This run uses the IHP SG13G2 PDK with a modified .lib file. The gates' delay, capacitance and power values were changed, so the results differ from those of the original IHP SG13G2. The other PDK files (.lef, .gds, wire RC) are unchanged.

$ cat src/rtl/queue_op_sched_pkg.sv
// queue_op_sched_pkg: opcodes, FSM states and width helpers for the shared deque scheduler
package queue_op_sched_pkg;
    typedef enum logic [1:0] {
        PUSH_BACK  = 2'b00,
        PUSH_FRONT = 2'b01,
        POP_FRONT  = 2'b10,
        POP_BACK   = 2'b11
    } op_e;
    typedef enum logic [1:0] {IDLE, EXEC, RESP} state_e;
    function automatic int ptr_w(input int depth);
        return $clog2(depth);
    endfunction
    function automatic int cnt_w(input int depth);
        return $clog2(depth) + 1;
    endfunction
endpackage

$ cat src/rtl/rr_arbiter.sv
// rr_arbiter: picks the first asserted request at or after ptr_i, searching circularly
module rr_arbiter #(
    parameter int N = 4
) (
    input  logic [N-1:0]         req_i,
    input  logic [$clog2(N)-1:0] ptr_i,
    output logic [N-1:0]         gnt_o,
    output logic [$clog2(N)-1:0] idx_o
);
    localparam int IW = $clog2(N);
    logic [IW-1:0] j;
    // Walk from the farthest offset back to ptr_i so the nearest request wins
    always_comb begin
        gnt_o = '0;
        idx_o = '0;
        j     = '0;
        for (int k = N - 1; k >= 0; k--) begin
            j = IW'((int'(ptr_i) + k) % N);
            if (req_i[j]) begin
                gnt_o = N'(1) << j;
                idx_o = j;
            end
        end
    end
endmodule

$ cat src/rtl/queue_op_scheduler.sv
// queue_op_scheduler: round-robin shared deque with IDLE/EXEC/RESP transaction FSM
// Optional error counter output err_cnt under QUEUE_OP_SCHED_STATS_EN.
module queue_op_scheduler
    import queue_op_sched_pkg::*;
#(
    parameter int NUM_REQ = 4,
    parameter int DATA_W  = 8,
    parameter int DEPTH   = 16
) (
    input  logic                        clk,
    input  logic                        rst_n,
    input  logic [NUM_REQ-1:0]          req_valid,
    input  logic [2*NUM_REQ-1:0]        req_op,
    input  logic [NUM_REQ*DATA_W-1:0]   req_data,
    output logic [NUM_REQ-1:0]          req_ready,
    output logic                        rsp_valid,
    output logic [$clog2(NUM_REQ)-1:0]  rsp_id,
    output logic [DATA_W-1:0]           rsp_data,
    output logic                        rsp_err,
    output logic [cnt_w(DEPTH)-1:0]     count,
    output logic                        full,
    output logic                        empty
`ifdef QUEUE_OP_SCHED_STATS_EN
    ,
    output logic [15:0]                 err_cnt
`endif
);
    localparam int IW = $clog2(NUM_REQ);
    localparam int PW = ptr_w(DEPTH);
    localparam int CW = cnt_w(DEPTH);

    state_e              state_q, state_d;
    op_e                 op_q, op_d;
    logic [DATA_W-1:0]   data_q, data_d;
    logic [IW-1:0]       id_q, id_d, rr_q, rr_d, rsp_id_q, rsp_id_d;
    logic [PW-1:0]       head_q, head_d, tail_q, tail_d, wr_addr;
    logic [CW-1:0]       count_q, count_d;
    logic [DATA_W-1:0]   rsp_data_q, rsp_data_d;
    logic                rsp_err_q, rsp_err_d, wr_en, is_push, op_err;
    logic [NUM_REQ-1:0]  gnt;
    logic [IW-1:0]       gnt_idx;
    logic [DATA_W-1:0]   mem [DEPTH];
    logic [1:0]          op_arr [NUM_REQ];
    logic [DATA_W-1:0]   data_arr [NUM_REQ];

    for (genvar g = 0; g < NUM_REQ; g++) begin : g_unpack
        assign op_arr[g]   = req_op[2*g +: 2];
        assign data_arr[g] = req_data[g*DATA_W +: DATA_W];
    end

    rr_arbiter #(.N(NUM_REQ)) u_arb (
        .req_i (req_valid),
        .ptr_i (rr_q),
        .gnt_o (gnt),
        .idx_o (gnt_idx)
    );

    assign full    = count_q == CW'(DEPTH);
    assign empty   = count_q == '0;
    assign is_push = !op_q[1];
    assign op_err  = is_push ? full : empty;

    always_ff @(posedge clk) begin
        if (!rst_n) state_q <= IDLE;
        else        state_q <= state_d;
    end

    always_comb begin
        state_d = state_q;
        case (state_q)
            IDLE:    state_d = |req_valid ? EXEC : IDLE;
            EXEC:    state_d = RESP;
            default: state_d = IDLE;
        endcase
    end

    always_comb begin
        req_ready = state_q == IDLE ? gnt : '0;
        rsp_valid = state_q == RESP;
        rsp_id    = rsp_id_q;
        rsp_data  = rsp_data_q;
        rsp_err   = rsp_err_q;
        count     = count_q;
    end

    always_comb begin
        op_d       = op_q;
        data_d     = data_q;
        id_d       = id_q;
        rr_d       = rr_q;
        head_d     = head_q;
        tail_d     = tail_q;
        count_d    = count_q;
        rsp_id_d   = rsp_id_q;
        rsp_data_d = rsp_data_q;
        rsp_err_d  = rsp_err_q;
        wr_en      = 1'b0;
        wr_addr    = tail_q;
        if (state_q == IDLE && |req_valid) begin
            op_d   = op_e'(op_arr[gnt_idx]);
            data_d = data_arr[gnt_idx];
            id_d   = gnt_idx;
            rr_d   = gnt_idx == IW'(NUM_REQ - 1) ? '0 : gnt_idx + 1'b1;
        end
        // Overflow/underflow leaves pointers and count untouched and returns zero data
        if (state_q == EXEC) begin
            rsp_id_d   = id_q;
            rsp_err_d  = op_err;
            rsp_data_d = '0;
            if (!op_err) begin
                count_d = is_push ? count_q + 1'b1 : count_q - 1'b1;
                case (op_q)
                    PUSH_BACK: begin
                        wr_en   = 1'b1;
                        wr_addr = tail_q;
                        tail_d  = tail_q + 1'b1;
                    end
                    PUSH_FRONT: begin
                        wr_en   = 1'b1;
                        wr_addr = head_q - 1'b1;
                        head_d  = head_q - 1'b1;
                    end
                    POP_FRONT: begin
                        rsp_data_d = mem[head_q];
                        head_d     = head_q + 1'b1;
                    end
                    default: begin
                        rsp_data_d = mem[tail_q - 1'b1];
                        tail_d     = tail_q - 1'b1;
                    end
                endcase
            end
        end
    end

    always_ff @(posedge clk) begin
        if (!rst_n) begin
            op_q       <= PUSH_BACK;
            data_q     <= '0;
            id_q       <= '0;
            rr_q       <= '0;
            head_q     <= '0;
            tail_q     <= '0;
            count_q    <= '0;
            rsp_id_q   <= '0;
            rsp_data_q <= '0;
            rsp_err_q  <= 1'b0;
        end else begin
            op_q       <= op_d;
            data_q     <= data_d;
            id_q       <= id_d;
            rr_q       <= rr_d;
            head_q     <= head_d;
            tail_q     <= tail_d;
            count_q    <= count_d;
            rsp_id_q   <= rsp_id_d;
            rsp_data_q <= rsp_data_d;
            rsp_err_q  <= rsp_err_d;
        end
    end

    always_ff @(posedge clk) begin
        if (rst_n && wr_en) mem[wr_addr] <= data_q;
    end

`ifdef QUEUE_OP_SCHED_STATS_EN
    logic [15:0] err_cnt_q;
    always_ff @(posedge clk) begin
        if (!rst_n)
            err_cnt_q <= '0;
        else if (state_q == RESP && rsp_err_q && err_cnt_q != 16'hFFFF)
            err_cnt_q <= err_cnt_q + 1'b1;
    end
    assign err_cnt = err_cnt_q;
`endif
endmodule

$ cat config.mk
export PLATFORM = ihp-sg13g2
export DESIGN_NAME = queue_op_scheduler
export DESIGN_NICKNAME = d
export VERILOG_FILES = /design/src/rtl/queue_op_sched_pkg.sv /design/src/rtl/rr_arbiter.sv /design/src/rtl/queue_op_scheduler.sv
export SDC_FILE = /design/constraint.sdc
export NUM_CORES = 1
export LEC_CHECK = 0
export ABC_AREA = 1
export BUFFER_PORTS_ARGS = -buffer_cell sg13g2_buf_4
export CORE_MARGIN = 20
export CORE_UTILIZATION = 25
export CTS_BUF_LIST = sg13g2_buf_4
export CTS_CLUSTER_SIZE = 4
export DETAILED_ROUTE_END_ITERATION = 8
export LIB_FILES = /design/modified/sg13g2_stdcell_typ_1p20V_25C.lib
export PLACE_DENSITY = 0.47
export SETUP_SLACK_MARGIN = 0.4
export SYNTH_ARGS = -nofsm -noshare
export SYNTH_HDL_FRONTEND = slang
export SYNTH_SLANG_ARGS = --single-unit
$ cat constraint.sdc
create_clock -name clk -period 1.08 [get_ports clk]
set_input_delay 0.162 -clock clk [delete_from_list [all_inputs] [get_ports clk]]
set_output_delay 0.162 -clock clk [all_outputs]
set_load 0.01 [all_outputs]
$ cat ihp-sg13g2_excerpts/config.mk
# From ihp-sg13g2/config.mk (excerpt)
# A value set with ?= is a default, which the design's own settings replace.
export DONT_USE_CELLS += \
sg13g2_lgcp_1 \
sg13g2_sighold \
sg13g2_slgcp_1 \
sg13g2_dfrbp_2
export MIN_ROUTING_LAYER    ?= Metal2
export MAX_ROUTING_LAYER    ?= Metal5
$ cat ihp-sg13g2_excerpts/tech.lef
# From ihp-sg13g2/lef/sg13g2_tech.lef (excerpt)
LAYER Metal1
  TYPE ROUTING ;
  DIRECTION HORIZONTAL ;
  PITCH 0.42 ;
  WIDTH 0.16 ;
END Metal1
LAYER Metal2
  TYPE ROUTING ;
  DIRECTION VERTICAL ;
  PITCH 0.48 ;
  WIDTH 0.20 ;
END Metal2
LAYER Metal3
  TYPE ROUTING ;
  DIRECTION HORIZONTAL ;
  PITCH 0.42 ;
  WIDTH 0.20 ;
END Metal3
LAYER Metal4
  TYPE ROUTING ;
  DIRECTION VERTICAL ;
  PITCH 0.48 ;
  WIDTH 0.20 ;
END Metal4
LAYER Metal5
  TYPE ROUTING ;
  DIRECTION HORIZONTAL ;
  PITCH 0.42 ;
  WIDTH 0.20 ;
END Metal5
# From ihp-sg13g2/lef/sg13g2_stdcell.lef (excerpt)
SITE CoreSite
  CLASS CORE ;
  SIZE 0.48 BY 3.78 ;
END CoreSite
$ cat ihp-sg13g2_excerpts/setRC.tcl
# From ihp-sg13g2/setRC.tcl (excerpt)
# Resistance in kohm and capacitance in pF, per um of wire. Final timing uses extracted values instead.
set_layer_rc -layer Metal2 -resistance 2.53519E-03 -capacitance 1.69121E-04
set_layer_rc -layer Metal3 -resistance 1.54329E-03 -capacitance 1.82832E-04
set_layer_rc -layer Metal4 -resistance 6.31424E-04 -capacitance 1.66454E-04
set_layer_rc -layer Metal5 -resistance 6.84051E-04 -capacitance 8.57431E-05
set_wire_rc -signal -resistance 2.07259E-03 -capacitance 1.73072E-04
set_wire_rc -clock -resistance 2.48603E-03 -capacitance 1.44812E-04
$ cat ihp-sg13g2_excerpts/modified/cells.lib
/* Modified .lib (not the original IHP SG13G2 values) */
/* An excerpt, not the whole library; the values are the modified ones that the flow read. Cells:
   for some kinds of gate, the type with the most instances after synthesis of run 1. It also covers
   part of the worst setup path after layout of run 1. Some of that path's arcs have their delay
   table, with only the index points near the path's slews and loads. Where several tables fit an
   arc's edges, the slowest sets its delay; tables that set no delay on this path are left out. The
   other tables are samples, cut to their first index points. Other cells, attributes and tables are
   omitted. */
/* /design/modified/sg13g2_stdcell_typ_1p20V_25C.lib (modified) */
library (sg13g2_stdcell_typ_1p20V_25C) {
  delay_model : table_lookup;
  capacitive_load_unit (1,pf);
  leakage_power_unit : "1pW";
  time_unit : "1ns";
  voltage_unit : "1V";
  nom_voltage : 1.2;
  power_lut_template (POWER_7x7ds1) {
    variable_1 : input_transition_time;
    variable_2 : total_output_net_capacitance;
  }
  lu_table_template (TIMING_DELAY_7x7ds1) {
    variable_1 : input_net_transition;
    variable_2 : total_output_net_capacitance;
  }
  power_lut_template (passive_POWER_7x1ds1) {
    variable_1 : input_transition_time;
  }
  cell (sg13g2_a21oi_1) {
    area : 9.072;
    cell_leakage_power : 155.689;
    pin (Y) {
      direction : "output";
      function : "!((A1*A2)+B1)";
    }
    pin (A1) {
      direction : "input";
      capacitance : 0.00259197;
    }
    pin (A2) {
      direction : "input";
      capacitance : 0.00262256;
    }
    pin (B1) {
      direction : "input";
      capacitance : 0.00247533;
    }
  }
  cell (sg13g2_a22oi_1) {
    area : 10.8486;
    pin (Y) {
      direction : "output";
      function : "!((A1*A2)+(B1*B2))";
      timing () {
        related_pin : "B1";
        timing_sense : negative_unate;
        timing_type : combinational;
        when : "(A1 * !A2)";
        cell_rise (TIMING_DELAY_7x7ds1) {
          index_1 ("0.0186, 0.0966, 0.174");
          index_2 ("0.001, 0.0234, 0.039");
          values ( \
            "0.0547317, 0.181714, 0.268307", \
            "0.0840899, 0.216218, 0.303079", \
            "0.104115, 0.249249, 0.33681" \
          );
        }
      }
    }
    pin (A1) {
      direction : "input";
      capacitance : 0.0026691;
    }
    pin (A2) {
      direction : "input";
      capacitance : 0.00266229;
    }
    pin (B1) {
      direction : "input";
      capacitance : 0.00261257;
    }
    pin (B2) {
      direction : "input";
      capacitance : 0.00259324;
    }
  }
  cell (sg13g2_and2_1) {
    area : 9.072;
    cell_leakage_power : 264.211;
    pin (X) {
      direction : "output";
      function : "(A*B)";
      timing () {
        related_pin : "A";
        timing_sense : positive_unate;
        timing_type : combinational;
        cell_rise (TIMING_DELAY_7x7ds1) {
          index_1 ("0.0186, 0.0966, 0.174");
          index_2 ("0.001, 0.0234");
          values ( \
            "0.0358006, 0.0729443", \
            "0.0531831, 0.0908523", \
            "0.0645899, 0.102705" \
          );
        }
      }
    }
    pin (A) {
      direction : "input";
      capacitance : 0.0020849;
    }
    pin (B) {
      direction : "input";
      capacitance : 0.00207962;
    }
  }
  cell (sg13g2_buf_1) {
    area : 7.2576;
    cell_leakage_power : 118.039;
    pin (X) {
      direction : "output";
      function : "A";
      timing () {
        related_pin : "A";
        timing_sense : positive_unate;
        timing_type : combinational;
        cell_fall (TIMING_DELAY_7x7ds1) {
          index_1 ("0.0186, 0.0966");
          index_2 ("0.001, 0.0234, 0.039");
          values ( \
            "0.0289841, 0.0593401, 0.0785257", \
            "0.0470147, 0.0781748, 0.0973968" \
          );
        }
      }
    }
    pin (A) {
      direction : "input";
      capacitance : 0.00149384;
    }
  }
  cell (sg13g2_buf_2) {
    area : 9.072;
    pin (X) {
      direction : "output";
      function : "A";
      timing () {
        related_pin : "A";
        timing_sense : positive_unate;
        timing_type : combinational;
        cell_fall (TIMING_DELAY_7x7ds1) {
          index_1 ("0.0186, 0.0966");
          index_2 ("0.001, 0.0468");
          values ( \
            "0.0335762, 0.0674124", \
            "0.0535308, 0.088082" \
          );
        }
      }
    }
    pin (A) {
      direction : "input";
      capacitance : 0.00172871;
    }
  }
  cell (sg13g2_dfrbpq_1) {
    area : 48.9888;
    cell_leakage_power : 770.879;
    pin (Q) {
      direction : "output";
      function : "IQ";
    }
    pin (CLK) {
      direction : "input";
      capacitance : 0.00271429;
      internal_power () {
        rise_power (passive_POWER_7x1ds1) {
          index_1 ("0.0186, 0.0966");
          values ( \
            "0.010384, 0.0100209" \
          );
        }
      }
    }
    pin (D) {
      direction : "input";
      capacitance : 0.00139123;
    }
    pin (RESET_B) {
      direction : "input";
      capacitance : 0.00498493;
    }
    ff (IQ,IQN) {
      clear : "RESET_B'";
      clocked_on : "CLK";
      next_state : "D";
    }
  }
  cell (sg13g2_dfrbpq_2) {
    area : 50.8032;
    pin (Q) {
      direction : "output";
      function : "IQ";
      timing () {
        related_pin : "CLK";
        timing_sense : non_unate;
        timing_type : rising_edge;
        cell_fall (TIMING_DELAY_7x7ds1) {
          index_1 ("0.0186, 0.0966");
          index_2 ("0.001, 0.0468");
          values ( \
            "0.0984096, 0.13521", \
            "0.12058, 0.157338" \
          );
        }
      }
    }
    pin (CLK) {
      direction : "input";
      capacitance : 0.00272348;
    }
    pin (D) {
      direction : "input";
      capacitance : 0.00139481;
    }
    pin (RESET_B) {
      direction : "input";
      capacitance : 0.00502811;
    }
    ff (IQ,IQN) {
      clear : "RESET_B'";
      clocked_on : "CLK";
      next_state : "D";
    }
  }
  cell (sg13g2_inv_1) {
    area : 5.4432;
    cell_leakage_power : 63.6332;
    pin (Y) {
      direction : "output";
      function : "!(A)";
      timing () {
        related_pin : "A";
        timing_sense : negative_unate;
        timing_type : combinational;
        cell_rise (TIMING_DELAY_7x7ds1) {
          index_1 ("0.0186, 0.0966");
          index_2 ("0.001, 0.0234");
          values ( \
            "0.0146009, 0.0602768", \
            "0.0282817, 0.0904391" \
          );
        }
      }
    }
    pin (A) {
      direction : "input";
      capacitance : 0.00272408;
    }
  }
  cell (sg13g2_mux2_1) {
    area : 18.144;
    cell_leakage_power : 295.607;
    pin (X) {
      direction : "output";
      function : "(!S*A0)+(S*A1)";
      timing () {
        related_pin : "A0";
        timing_sense : positive_unate;
        timing_type : combinational;
        cell_rise (TIMING_DELAY_7x7ds1) {
          index_1 ("0.0186, 0.0966");
          index_2 ("0.001, 0.0234");
          values ( \
            "0.0474351, 0.0898365", \
            "0.068758, 0.111359" \
          );
        }
      }
    }
    pin (A0) {
      direction : "input";
      capacitance : 0.00197419;
    }
    pin (A1) {
      direction : "input";
      capacitance : 0.00204807;
    }
    pin (S) {
      direction : "input";
      capacitance : 0.00358572;
    }
  }
  cell (sg13g2_nand2_1) {
    area : 7.2576;
    cell_leakage_power : 99.9321;
    pin (Y) {
      direction : "output";
      function : "!(A*B)";
      timing () {
        related_pin : "A";
        timing_sense : negative_unate;
        timing_type : combinational;
        cell_rise (TIMING_DELAY_7x7ds1) {
          index_1 ("0.0186, 0.0966, 0.174");
          index_2 ("0.001, 0.0234");
          values ( \
            "0.0213549, 0.0816487", \
            "0.0410833, 0.121742", \
            "0.0509285, 0.15351" \
          );
        }
      }
      internal_power () {
        related_pin : "B";
        rise_power (POWER_7x7ds1) {
          index_1 ("0.0186, 0.0966, 0.174");
          index_2 ("0.001, 0.0234, 0.039");
          values ( \
            "0.00191815, 0.00206323, 0.00203896", \
            "0.00176814, 0.00192937, 0.00193448", \
            "0.00188254, 0.00186873, 0.00190522" \
          );
        }
      }
    }
    pin (A) {
      direction : "input";
      capacitance : 0.0023376;
    }
    pin (B) {
      direction : "input";
      capacitance : 0.00241228;
    }
  }
  cell (sg13g2_nor2_1) {
    area : 7.2576;
    cell_leakage_power : 101.167;
    pin (Y) {
      direction : "output";
      function : "!(A+B)";
      timing () {
        related_pin : "A";
        timing_sense : negative_unate;
        timing_type : combinational;
        cell_rise (TIMING_DELAY_7x7ds1) {
          index_1 ("0.0186, 0.0966, 0.174");
          index_2 ("0.001, 0.0234, 0.039");
          values ( \
            "0.0415284, 0.171188, 0.260069", \
            "0.0649545, 0.202, 0.29118", \
            "0.0776833, 0.228884, 0.319202" \
          );
        }
      }
    }
    pin (A) {
      direction : "input";
      capacitance : 0.00200685;
    }
    pin (B) {
      direction : "input";
      capacitance : 0.00192658;
    }
  }
  cell (sg13g2_o21ai_1) {
    area : 9.072;
    cell_leakage_power : 160.833;
    pin (Y) {
      direction : "output";
      function : "!((A1+A2)*B1)";
      timing () {
        related_pin : "A1";
        timing_sense : negative_unate;
        timing_type : combinational;
        cell_rise (TIMING_DELAY_7x7ds1) {
          index_1 ("0.0186, 0.0966, 0.174");
          index_2 ("0.001, 0.0234");
          values ( \
            "0.0601573, 0.201264", \
            "0.0858135, 0.230429", \
            "0.102496, 0.255389" \
          );
        }
      }
      internal_power () {
        related_pin : "B1";
        rise_power (POWER_7x7ds1) {
          index_1 ("0.0186, 0.0966, 0.174");
          index_2 ("0.001, 0.0234");
          values ( \
            "0.000932116, 0.00121478", \
            "0.000847703, 0.00108487", \
            "0.000929313, 0.00100525" \
          );
        }
      }
    }
    pin (A1) {
      direction : "input";
      capacitance : 0.00289953;
    }
    pin (A2) {
      direction : "input";
      capacitance : 0.00287292;
    }
    pin (B1) {
      direction : "input";
      capacitance : 0.00276028;
    }
  }
  cell (sg13g2_or4_1) {
    area : 14.5152;
    cell_leakage_power : 210.985;
    pin (X) {
      direction : "output";
      function : "(A+B+C+D)";
      timing () {
        related_pin : "A";
        timing_sense : positive_unate;
        timing_type : combinational;
        cell_rise (TIMING_DELAY_7x7ds1) {
          index_1 ("0.0186, 0.0966");
          index_2 ("0.001, 0.0234, 0.039");
          values ( \
            "0.05404, 0.109753, 0.145101", \
            "0.088504, 0.144094, 0.179454" \
          );
        }
      }
    }
    pin (A) {
      direction : "input";
      capacitance : 0.00232906;
    }
    pin (B) {
      direction : "input";
      capacitance : 0.00224744;
    }
    pin (C) {
      direction : "input";
      capacitance : 0.00221795;
    }
    pin (D) {
      direction : "input";
      capacitance : 0.00214406;
    }
  }
  cell (sg13g2_tiehi) {
    area : 7.2576;
    cell_leakage_power : 91.7444;
    pin (L_HI) {
      direction : "output";
      function : "1";
    }
  }
  cell (sg13g2_xnor2_1) {
    area : 14.5152;
    cell_leakage_power : 372.005;
    pin (Y) {
      direction : "output";
      function : "!(A^B)";
    }
    pin (A) {
      direction : "input";
      capacitance : 0.00505961;
    }
    pin (B) {
      direction : "input";
      capacitance : 0.00457948;
    }
  }
  cell (sg13g2_xor2_1) {
    area : 14.5152;
    pin (X) {
      direction : "output";
      function : "(A^B)";
      timing () {
        related_pin : "A";
        timing_sense : positive_unate;
        timing_type : combinational;
        when : "!B";
        cell_fall (TIMING_DELAY_7x7ds1) {
          index_1 ("0.0186, 0.0966");
          index_2 ("0.001, 0.0234, 0.039");
          values ( \
            "0.0666192, 0.113384, 0.140299", \
            "0.0886023, 0.136138, 0.163186" \
          );
        }
      }
    }
    pin (A) {
      direction : "input";
      capacitance : 0.00517074;
    }
    pin (B) {
      direction : "input";
      capacitance : 0.00462205;
    }
  }
}
(results with the modified .lib)
Use of the excerpt's cells after synthesis of run 1
{ "synth_cells_by_type": {"columns": ["lib_cell", "count", "total_area_um2"], "rows": [
  ["nand2_1", 509, 3694.1],
  ["dfrbpq_1", 172, 8426.1],
  ["o21ai_1", 107, 970.7],
  ["buf_1", 87, 631.4],
  ["inv_1", 85, 462.7],
  ["a21oi_1", 65, 589.7],
  ["a22oi_1", 64, 694.3],
  ["nor2_1", 57, 413.7],
  ["and2_1", 46, 417.3],
  ["buf_2", 25, 226.8],
  ["xnor2_1", 8, 116.1],
  ["xor2_1", 4, 58.1],
  ["mux2_1", 2, 36.3],
  ["or4_1", 1, 14.5],
  ["tiehi", 1, 7.3],
  ["types not in the excerpt (15)", 244, 2483.9],
  ["total", 1477, 19242.9]
]} }

Worst setup path after layout of run 1, arc by arc
Extracted parasitics: loads include the wires, and delays are computed at the effective capacitance, not at the whole load.
{ "layout_launch": {"path_type": "reg-to-reg", "launch_clock_arrival_ns": 0.1885} }
{ "layout_arcs": {"columns": ["lib_cell", "arc", "edge_in_out", "wire_delay_in_ns", "input_slew_ns", "output_load_pF", "cell_delay_ns", "out_arrival_ns"], "rows": [
  ["dfrbpq_2", "CLK to Q", "rise to fall", 0.0000, 0.0222, 0.0080, 0.1051, 0.2936],
  ["xor2_1", "A to X", "fall to fall", 0.0001, 0.0156, 0.0060, 0.0763, 0.3700],
  ["buf_1", "A to X", "fall to fall", 0.0001, 0.0407, 0.0035, 0.0374, 0.4074],
  ["buf_1", "A to X", "fall to fall", 0.0000, 0.0119, 0.0050, 0.0328, 0.4402],
  ["buf_1", "A to X", "fall to fall", 0.0001, 0.0136, 0.0035, 0.0312, 0.4715],
  ["buf_1", "A to X", "fall to fall", 0.0000, 0.0114, 0.0049, 0.0325, 0.5040],
  ["buf_1", "A to X", "fall to fall", 0.0001, 0.0134, 0.0050, 0.0332, 0.5373],
  ["buf_2", "A to X", "fall to fall", 0.0001, 0.0137, 0.0061, 0.0361, 0.5734],
  ["buf_1", "A to X", "fall to fall", 0.0001, 0.0124, 0.0052, 0.0332, 0.6067],
  ["buf_1", "A to X", "fall to fall", 0.0001, 0.0139, 0.0031, 0.0307, 0.6375],
  ["buf_1", "A to X", "fall to fall", 0.0000, 0.0108, 0.0054, 0.0331, 0.6706],
  ["buf_2", "A to X", "fall to fall", 0.0001, 0.0143, 0.0074, 0.0372, 0.7079],
  ["[3 not listed]", null, null, null, null, null, null, null],
  ["buf_1", "A to X", "fall to fall", 0.0001, 0.0150, 0.0034, 0.0314, 0.8383],
  ["buf_2", "A to X", "fall to fall", 0.0000, 0.0113, 0.0065, 0.0358, 0.8741],
  ["buf_2", "A to X", "fall to fall", 0.0001, 0.0126, 0.0106, 0.0390, 0.9132],
  ["buf_2", "A to X", "fall to fall", 0.0002, 0.0156, 0.0082, 0.0381, 0.9516],
  ["buf_1", "A to X", "fall to fall", 0.0001, 0.0140, 0.0050, 0.0333, 0.9850],
  ["buf_1", "A to X", "fall to fall", 0.0001, 0.0137, 0.0058, 0.0344, 1.0194],
  ["buf_1", "A to X", "fall to fall", 0.0001, 0.0150, 0.0068, 0.0360, 1.0555],
  ["buf_1", "A to X", "fall to fall", 0.0001, 0.0165, 0.0055, 0.0346, 1.0902],
  ["buf_1", "A to X", "fall to fall", 0.0001, 0.0145, 0.0044, 0.0326, 1.1228],
  ["buf_2", "A to X", "fall to fall", 0.0001, 0.0128, 0.0072, 0.0366, 1.1595],
  ["xnor2_1", "A to Y", "fall to fall", 0.0001, 0.0132, 0.0035, 0.0604, 1.2200],
  ["a22oi_1", "B1 to Y", "fall to rise", 0.0000, 0.0320, 0.0036, 0.0748, 1.2948]
]} }
{ "layout_capture": {"arrival_time_ns": 1.2949, "required_time_ns": 1.1930, "path_slack_ns": -0.1018} }

(results with the modified .lib)
==> run summary, run 1 <==
run status = complete, but fails checks
failing checks = max-fanout violations, negative setup slack
dpl cells = 1763
drt first pass iters = 4
DR WL/cell = 27.0 µm
CP Launch Point = op_q[1]
worst endpoint data arrival time = 1.29 ns
startpoint class of the critical path = flip-flop
vias in the first global route = 11300
final hold violations = 0
clock buffer depth = 3
Die ar. = 101000 µm²
initial antenna violation count = 0
Port-buffer cells = 68
Hold WC Path Type = primary input to flip-flop
Vias/cell = 5.51
Final Slew Violations = 0
Leak = 4900 nW
Mapped Area = 19200 µm²
first-pass GRT wire length = 81.1 mm
DP HPWL = 40.3 mm
clock sink count = 172
CP Max Fanout = 2
final instance area = 26700 µm²
Tot Pwr = 20.1 mW
Slew @ Worst Pin = 0.234 ns
crit share post-route = 109%
global route overflow = 0
largest net degree at the start of global routing = 17
vias after detailed routing = 11100
VDD IR max = 0.0309 V
clock slew at reported path FFs = 0.03 ns
relative slew slack = 90.7%
Metal3 wire length = 24.2 mm
Clock Latency Late Sink = 0.19 ns
ranking of synthesized cells by area = dfrbpq_1 44%, nand2_1 19%, nand3_1 5.2%
initial core utilization = 25.5%
Layout Skew = 0.00701 ns
PD cells = 754 nW/µm²
post-synth top area share = 43.8%
most common cell in the synthesized netlist = nand2_1
Ports = 69
share of cells above drive strength 1 = 32.3%
# Taps = 0
#FFs+latches synth = 172
CP endpoint kind = flip-flop
Metal4 WL post-DR = 2.62 mm
unrepaired setup endpoints after global routing = true
reg2reg start = op_q[1]
core area = 75400 µm²
register area share after synthesis = 43.8%
Total Routing Usage GR = 6.94%
slack of the critical path = -0.102 ns
routed wire length = 54.5 mm
H-tree depth = 5
Placer Congestion = 0.542
f_max = 846 MHz
row cnt = 72
Area Overhead vs Synth = 38.9%
post-route ant nets = 0
HP Start = rst_n
final net count = 2053
Crit Path Class = flip-flop to flip-flop
Synth cell types = 30
Mapped Cells = 1477
CP required = 1.19 ns
CTS tree = built
Sum Neg Setup Slack = -1.38 ns
Synth Warn # = 1
CTS root buf = buf_4
min cycle time layout = 1.18 ns
Final Instance Count excl. Fillers = 2017
placed cell areas = 21900 µm²
# DRC = 0
antenna cells = 0
Die W = 317 µm
Initial DRC Count = 580
Synth top cells by count = 509 x nand2_1, 172 x dfrbpq_1, 111 x nand3_1, 107 x o21ai_1, 87 x buf_1
# setup viols final = 81
max-fanout violation count = 1
die height = 317 µm
Metal2 WL = 27.6 mm
final core occ = 35.5%
main flop type after synthesis = dfrbpq_1
Num CTS Buffers = 49
Mapped Avg Cell Area = 13.0 µm²
top cell type by total area after synthesis = dfrbpq_1
max cap viols = 0
==> kinds of logic after synthesis <==
| logic type | synth area share (%) |
|---|---|
| muxes | 0.189 |
| buffers and inverters | 7.99 |
| and+or+nand+nor | 35.3 |
| AOI/OAI and AO/OA | 11.8 |
| other | 0.0377 |
| DFF | 43.8 |
| xor gates and xnor gates | 0.905 |
==> stage by stage <==
step                      setup slack, ns  hold slack (ns)
after floorplan                     0.143            0.171
after global placement            -0.0120            0.180
after detailed placement          -0.0326            0.181
after CTS                         -0.0397           0.0726
after global routing               -0.169           0.0600
final                              -0.102           0.0909
==> repair_timing <==
item                       in CTS  in global routing
pin swaps                     122                106
setup endpoints to repair     173                174
hold buffers                    0                  0
gates cloned                    0                  0
resized for setup             393                161
setup buffers                 157                 36
==> power by group <==
group / internal [mW] / switching [mW] / total [mW]
Sequential: 9.47 / 0.758 / 10.2
Combinational: 3.16 / 4.14 / 7.31
Clock: 0.987 / 1.62 / 2.61
Total: 13.6 / 6.52 / 20.1
==> critical path, cell delays in order, from the launching register on <==
cell	delay, ns
dfrbpq_2	0.11
xor2_1	0.08
buf_1	0.04
buf_1	0.03
buf_1	0.03
buf_1	0.03
buf_1	0.03
buf_2	0.04
buf_1	0.03
buf_1	0.03
buf_1	0.03
buf_2	0.04
buf_1	0.03
buf_1	0.03
buf_1	0.03
buf_1	0.03
buf_2	0.04
buf_2	0.04
buf_2	0.04
buf_1	0.03
buf_1	0.03
buf_1	0.04
buf_1	0.03
buf_1	0.03
buf_2	0.04
xnor2_1	0.06
a22oi_1	0.07
==> path summary, 6_finish.rpt <==
| kind | end | cells after the start | slack (ns) |
|---|---|---|---|
| worst max-delay path | count[4] | 26 | -0.10 |
| worst min-delay path | id_q[0] | 3 | 0.09 |
| worst max register to register | count[4] | 26 | -0.10 |
| worst min register to register | rsp_id[0] | 2 | 0.18 |
==> cell usage in the layout, fill, tap and decap left out, drive strengths merged <==
cell type,n
tiehi,172
nand2,528
xor2,4
nor2,62
nand4,1
dfrbpq,172
nor2b,17
and3,30
and2,46
xnor2,8
a21o,1
mux2,2
or4,1
nand3b,2
buf,479
inv,100
o21ai,107
a22oi,64
nand2b,40
a21oi,65
nor3,5
nand3,111
==> final cells by class <==
| cell class | count | area (µm²) |
|---|---|---|
| Sequential cell | 172 | 8440 |
| Fill cell | 4992 | 48700 |
| Multi-Input combinational cell | 1094 | 10500 |
| Clock buffer | 49 | 711 |
| Timing Repair Buffer | 430 | 5210 |
| Clock inverter | 12 | 65.3 |
| Tie cell | 172 | 1250 |
| Inverter | 88 | 550 |
==> layer usage <==
metal   track usage (%)  vias to the layer above  part of all wire (%)
Metal1                -                     5796                     -
Metal2             16.5                     4963                    51
Metal3             11.4                      363                    44
Metal4            0.331                        0                   4.8
Metal5                0                        -                     0
==> sequential cells by signal, indices dropped and copies added (netlist names), 4 cells and up, named ones only <==
name	cells
count	5
tail_q	4
rsp_data	8
mem	128
data_q	8
head_q	4
Power figures use the tool's default switching activity.
==> inputs of run 2 (changes only) <==
--- a/config.mk
+++ b/config.mk
@@ -5,7 +5,6 @@
 export SDC_FILE = /design/constraint.sdc
 export NUM_CORES = 1
 export LEC_CHECK = 0
-export ABC_AREA = 1
 export BUFFER_PORTS_ARGS = -buffer_cell sg13g2_buf_4
 export CORE_MARGIN = 20
 export CORE_UTILIZATION = 25
(results with the modified .lib)
==> run 2 against run 1 <==
The flow finishes with violations (max-fanout violations). Clock power barely moved. Utilization fell by 2.7 points. Sequential power fell by 10%. Critical path depth is 12 lower. Via count down 32%. Wire length shrank 24%. Clock skew up 0.0041 ns. Global-route usage shrank 1.2 points. Cell area shrank 15%. Non-clock buffer count decreased by 131. Die area decreased by 6.6%. Largest cell class unchanged. Highest routed layer unchanged.
==> run summary, run 2 <==
run status = complete, but fails checks
failing checks = max-fanout violations
CTS tree = built
Ports = 69
DR WL/cell = 32.0 µm
VDD IR max = 0.00706 V
f_max = 1080 MHz
Crit Path Class = flip-flop to flip-flop
routed wire length = 41.6 mm
Area Overhead vs Synth = 28.1%
Initial DRC Count = 348
most common cell in the synthesized netlist = mux2_1
slack of the critical path = 0.150 ns
max FFs per register = 128
ranking of synthesized cells by area = dfrbpq_1 47%, mux2_1 18%, mux4_1 10%
HP Start = rst_n
clock buffer depth = 3
PD cells = 626 nW/µm²
global route overflow = 0
share of cells above drive strength 1 = 24.1%
largest net degree at the start of global routing = 17
vias after detailed routing = 7572
Place WS = 0.0791 ns
Total Routing Usage GR = 5.77%
placed cell areas = 20100 µm²
dpl cells = 1128
initial core utilization = 25.6%
commonest non-fill, non-tap cells in the layout = 178 x mux2_1, 172 x tiehi, 155 x dfrbpq_1
Final Instance Count excl. Fillers = 1299
max cap viols = 0
R2R Path End = data_q[3]
reg2reg start = rr_q[0]
row cnt = 69
post-synth top area share = 47.4%
Slew @ Worst Pin = 0.146 ns
CP Max Fanout = 7
Port-buffer cells = 68
# Taps = 0
startpoint class of the critical path = flip-flop
Placer Congestion = 0.503
main flop type after synthesis = dfrbpq_1
drt first pass iters = 4
crit share post-route = 86.1%
FF-to-FF setup slack = 0.15 ns
Synth Warn # = 1
final net count = 1335
unrepaired setup endpoints after global routing = true
Mapped Area = 17800 µm²
vias in the first global route = 7938
initial antenna violation count = 0
Leak = 4720 nW
die height = 307 µm
clock sink count = 172
CTS hold repair buffers = 0
worst endpoint data arrival time = 1.05 ns
most common cell after layout, fill and taps aside = mux2_1
Synth top cells by count = 179 x mux2_1, 172 x dfrbpq_1, 69 x buf_1, 58 x nor2_1, 55 x nand2_1
Critical Path Sink = data_q[3]
core area = 69500 µm²
relative slew slack = 94.2%
Tot Pwr = 14.3 mW
Mapped Cells = 866
Final Slew Violations = 0
Die ar. = 94100 µm²
Reg with most FFs = mem
top cell type by total area after synthesis = dfrbpq_1
CP required = 1.20 ns
# setup viols final = 0
Hold Path Depth = 3
max-fanout violation count = 1
post-route ant nets = 0
Synth cell types = 37
final hold violations = 0
R2R depth = 14
clock slew at reported path FFs = 0.02 ns
CP endpoint kind = flip-flop
Mapped Avg Cell Area = 20.5 µm²
CTS root buf = buf_4
Sum Neg Setup Slack = 0 ns
Num CTS Buffers = 49
#FFs+latches synth = 172
CP Launch Point = rr_q[0]
Die W = 307 µm
Clock Latency Late Sink = 0.20 ns
register area share after synthesis = 47.4%
first-pass GRT wire length = 61.0 mm
Layout Skew = 0.0111 ns
final instance area = 22800 µm²
Vias/cell = 5.83
Hold WC Path Type = primary input to flip-flop
DP HPWL = 30.4 mm
min cycle time layout = 0.930 ns
# DRC = 0
H-tree depth = 5
antenna cells = 0
==> run 2: layout make-up <==
type                            count  area (µm²)
Clock buffer                       49         711
Clock inverter                     12        65.3
Fill cell                        4501       46700
Inverter                           15        90.7
Multi-Input combinational cell    580        8640
Sequential cell                   172        8460
Tie cell                          172        1250
Timing Repair Buffer              299        3570
==> run 2: logic make-up after synthesis <==
family | after synthesis | synth area share, %
compound gates | 111 | 6.31
xor+xnor | 17 | 1.39
buf+inv | 113 | 5.67
flops | 172 | 47.4
mux | 227 | 28.4
other cells | 1 | 0.0408
simple gates | 225 | 10.8
==> run 2: timing repair <==
action | CTS | global route
setup buffers | 77 | 33
resized for setup | 161 | 53
endpoints found under the setup margin | 172 | 175
pin swaps | 55 | 34
==> run 2: critical path, cell delays in order, from the launching register on <==
cell and delay [ns]:
dfrbpq_2 0.11, nand2b_1 0.08, nand3_1 0.07, a22oi_1 0.11
buf_1 0.06, buf_1 0.03, buf_1 0.03, buf_1 0.03
buf_2 0.04, buf_8 0.04, buf_16 0.03, buf_1 0.03
mux2_1 0.09, a22oi_1 0.06, nand2_1 0.05
==> run 2: layer usage <==
layer / global-route usage, % / routed length [µm]
Metal5: 0 / 0
Metal2: 13.8 / 21700
Metal3: 9.57 / 18600
Metal4: 0.0864 / 1240
==> run 2: worst min path at each step <==
stage	endpoint	slack [ns]
after global placement	mem[4][0]	0.18
after detailed placement	mem[4][0]	0.18
after floorplan	mem[4][0]	0.17
after CTS	rsp_id[1]	0.11
after global routing	rsp_id[0]	0.11
final	rsp_id[1]	0.13
==> run 2: where the power goes <==
part	internal (mW)	switching (mW)	total [mW]
Combinational	1.38	1.17	2.56
Sequential	8.84	0.296	9.13
Clock	0.987	1.59	2.58
==> run 2: metrics by stage <==
| stage | hold slack [ns] | utilization, % |
|---|---|---|
| after CTS | 0.114 | 31.9 |
| after global routing | 0.105 | 32.8 |
| final | 0.130 | 32.8 |
| after floorplan | 0.172 | - |
| after global placement | 0.178 | 28.9 |
| after detailed placement | 0.182 | 28.9 |
==> inputs of run 3 (changes only) <==
--- a/config.mk
+++ b/config.mk
@@ -6,6 +6,7 @@
 export NUM_CORES = 1
 export LEC_CHECK = 0
 export BUFFER_PORTS_ARGS = -buffer_cell sg13g2_buf_4
+export CORE_ASPECT_RATIO = 1.4
 export CORE_MARGIN = 20
 export CORE_UTILIZATION = 25
 export CTS_BUF_LIST = sg13g2_buf_4
@@ -17,3 +18,4 @@
 export SYNTH_ARGS = -nofsm -noshare
 export SYNTH_HDL_FRONTEND = slang
 export SYNTH_SLANG_ARGS = --single-unit
+export TNS_END_PERCENT = 50
(results with the modified .lib)
==> run 3 against run 2 <==
The flow still finishes with violations (max-fanout violations). Critical path depth fell by 3. Hold slack got worse by 0.079 ns. Clock skew shrank 0.0052 ns.
==> run summary, run 3 (synthesis results as in run 2) <==
CTS hold repair buffers = 0
PD cells = 633 nW/µm²
Hold WC Path Type = primary input to flip-flop
final net count = 1304
Num CTS Buffers = 49
Vias/cell = 5.99
CP endpoint kind = flip-flop
cell internal pwr = 11.1 mW
Filler Cell Count = 4573
H-tree depth = 5
post-route ant nets = 0
Reg with most FFs = mem
crit-path cells = nor4_2, buf_2, a21oi_2, nand2_2, buf_2, mux2_1, nand2b_1, buf_1, buf_2, buf_8, mux2_1
run status = complete, but fails checks
clock sink count = 172
# DRC = 0
unrepaired setup endpoints after global routing = true
failing checks = max-fanout violations
Slew @ Worst Pin = 0.184 ns
sw frac = 21.2%
final core occ = 31.9%
DR WL/cell = 33.9 µm
max-fanout violation count = 1
Clock Latency Late Sink = 0.20 ns
family with the most delay on the worst path = simple AND/OR/NAND/NOR gates
DP HPWL = 33.2 mm
Sum Neg Setup Slack = 0 ns
Buf/Inv on CP = 5
max incr delay on CP = 0.12 ns
dpl cells = 1134
vias after detailed routing = 7599
cell mode on critical path = buf_2
share of cells above drive strength 1 = 20.5%
worst endpoint data arrival time = 1.02 ns
CTS root buf = buf_4
FF-to-FF setup slack = 0.19 ns
Initial DRC Count = 381
Port-buffer cells = 68
die height = 356 µm
Placer Congestion = 0.543
CTS tree = built
antenna cells = 0
Final Slew Violations = 0
Die W = 265 µm
final hold violations = 0
# Taps = 0
Layout Skew = 0.00590 ns
Crit Path Class = flip-flop to flip-flop
most common cell after layout, fill and taps aside = mux2_1
VDD IR max = 0.00468 V
Leak = 4780 nW
first-pass GRT wire length = 62.0 mm
clock buffer depth = 3
Die ar. = 94400 µm²
routed wire length = 43.0 mm
Total Routing Usage GR = 6.01%
crit share post-route = 82.1%
relative slew slack = 92.7%
Tot Pwr = 14.1 mW
clock power share = 18.1%
min cycle time layout = 0.887 ns
Ports = 69
startpoint class of the critical path = flip-flop
Crit-path slowest cell = nor4_2
Area Overhead vs Synth = 25.1%
initial antenna violation count = 0
largest net degree at the start of global routing = 17
drt first pass iters = 5
core area = 69800 µm²
# setup viols final = 0
clock slew at reported path FFs = 0.03 ns
Final Instance Count excl. Fillers = 1268
CP required = 1.21 ns
initial core utilization = 25.5%
CP Max Fanout = 4
Net Sw Power = 2.98 mW
vias in the first global route = 7967
commonest non-fill, non-tap cells in the layout = 179 x mux2_1, 172 x tiehi, 156 x dfrbpq_1
max FFs per register = 128
max cap viols = 0
Gate power share = 16.9%
row cnt = 82
global route overflow = 0
f_max = 1130 MHz
Sequential Power Share = 65.0%
## run 3: changes by cell type in the layout (fill, tap and decap cells not counted), sizes merged
cell  before  now
buf      348  317
## run 3: timing repair
action,4_1_cts,5_1_grt
setup buffers,42,31
hold endpoints to repair,0,0
gates cloned,0,0
pin swaps,30,24
setup endpoints to repair,170,175
gates resized for setup,121,61
## run 3: final cells by class
cell class | instances | area, µm² | area share, %
clock buffers | 49 | 711 | 3.20
clock inverters | 12 | 65.3 | 0.294
inverters | 15 | 87.1 | 0.391
multi-input cells | 580 | 8450 | 38.0
flip-flops and latches | 172 | 8460 | 38.0
tie cells | 172 | 1250 | 5.61
repair buffers | 268 | 3240 | 14.6
## run 3: power by group through the flow
stage	sequential [mW]	combinational [mW]	clock [mW]
CTS	9.16	2.29	2.66
global route	9.21	2.64	2.95
floorplan	8.99	1.64	0
detailed placement	9.22	2.17	0
finish	9.15	2.39	2.55
global placement	9.22	2.18	0
## run 3: through the flow
| step | cell area [µm²] | hold slack (ns) | worst slack, ns |
|---|---|---|---|
| 6_report | 22300 | 0.0506 | 0.193 |
| 2_1_floorplan | 19000 | 0.172 | 0.213 |
| 3_5_place_dp | 20000 | 0.182 | 0.0229 |
| 5_1_grt | 22300 | 0.0218 | 0.123 |
| 4_1_cts | 21700 | 0.0295 | 0.184 |
| 3_3_place_gp | 20000 | 0.180 | 0.0281 |
## run 3: worst paths after layout
check                               start  cells after the start    endpoint
worst min-delay path                rst_n                      2   rsp_id[0]
worst min register to register  mem[2][1]                      1   mem[2][1]
worst max-delay path             count[0]                     11  mem[11][0]
worst max register to register   count[0]                     11  mem[11][0]
## run 3: worst register-to-register path, delay by kind of cell (launching register included)
kind | cells | stage delay (ns)
AND/OR/NAND/NOR | 3 | 0.26
buffers and inverters | 5 | 0.23
multiplexers | 2 | 0.16
flip-flops | 1 | 0.11
AO/OA/AOI/OAI | 1 | 0.07
## run 3: layer usage
| metal | track usage [%] | vias to the layer above | wire length, µm |
|---|---|---|---|
| Metal5 | 0 | - | 0 |
| Metal4 | 0.261 | 0 | 1420 |
| Metal3 | 9.59 | 165 | 18600 |
| Metal2 | 14.7 | 3542 | 23000 |
| Metal1 | - | 3892 | - |
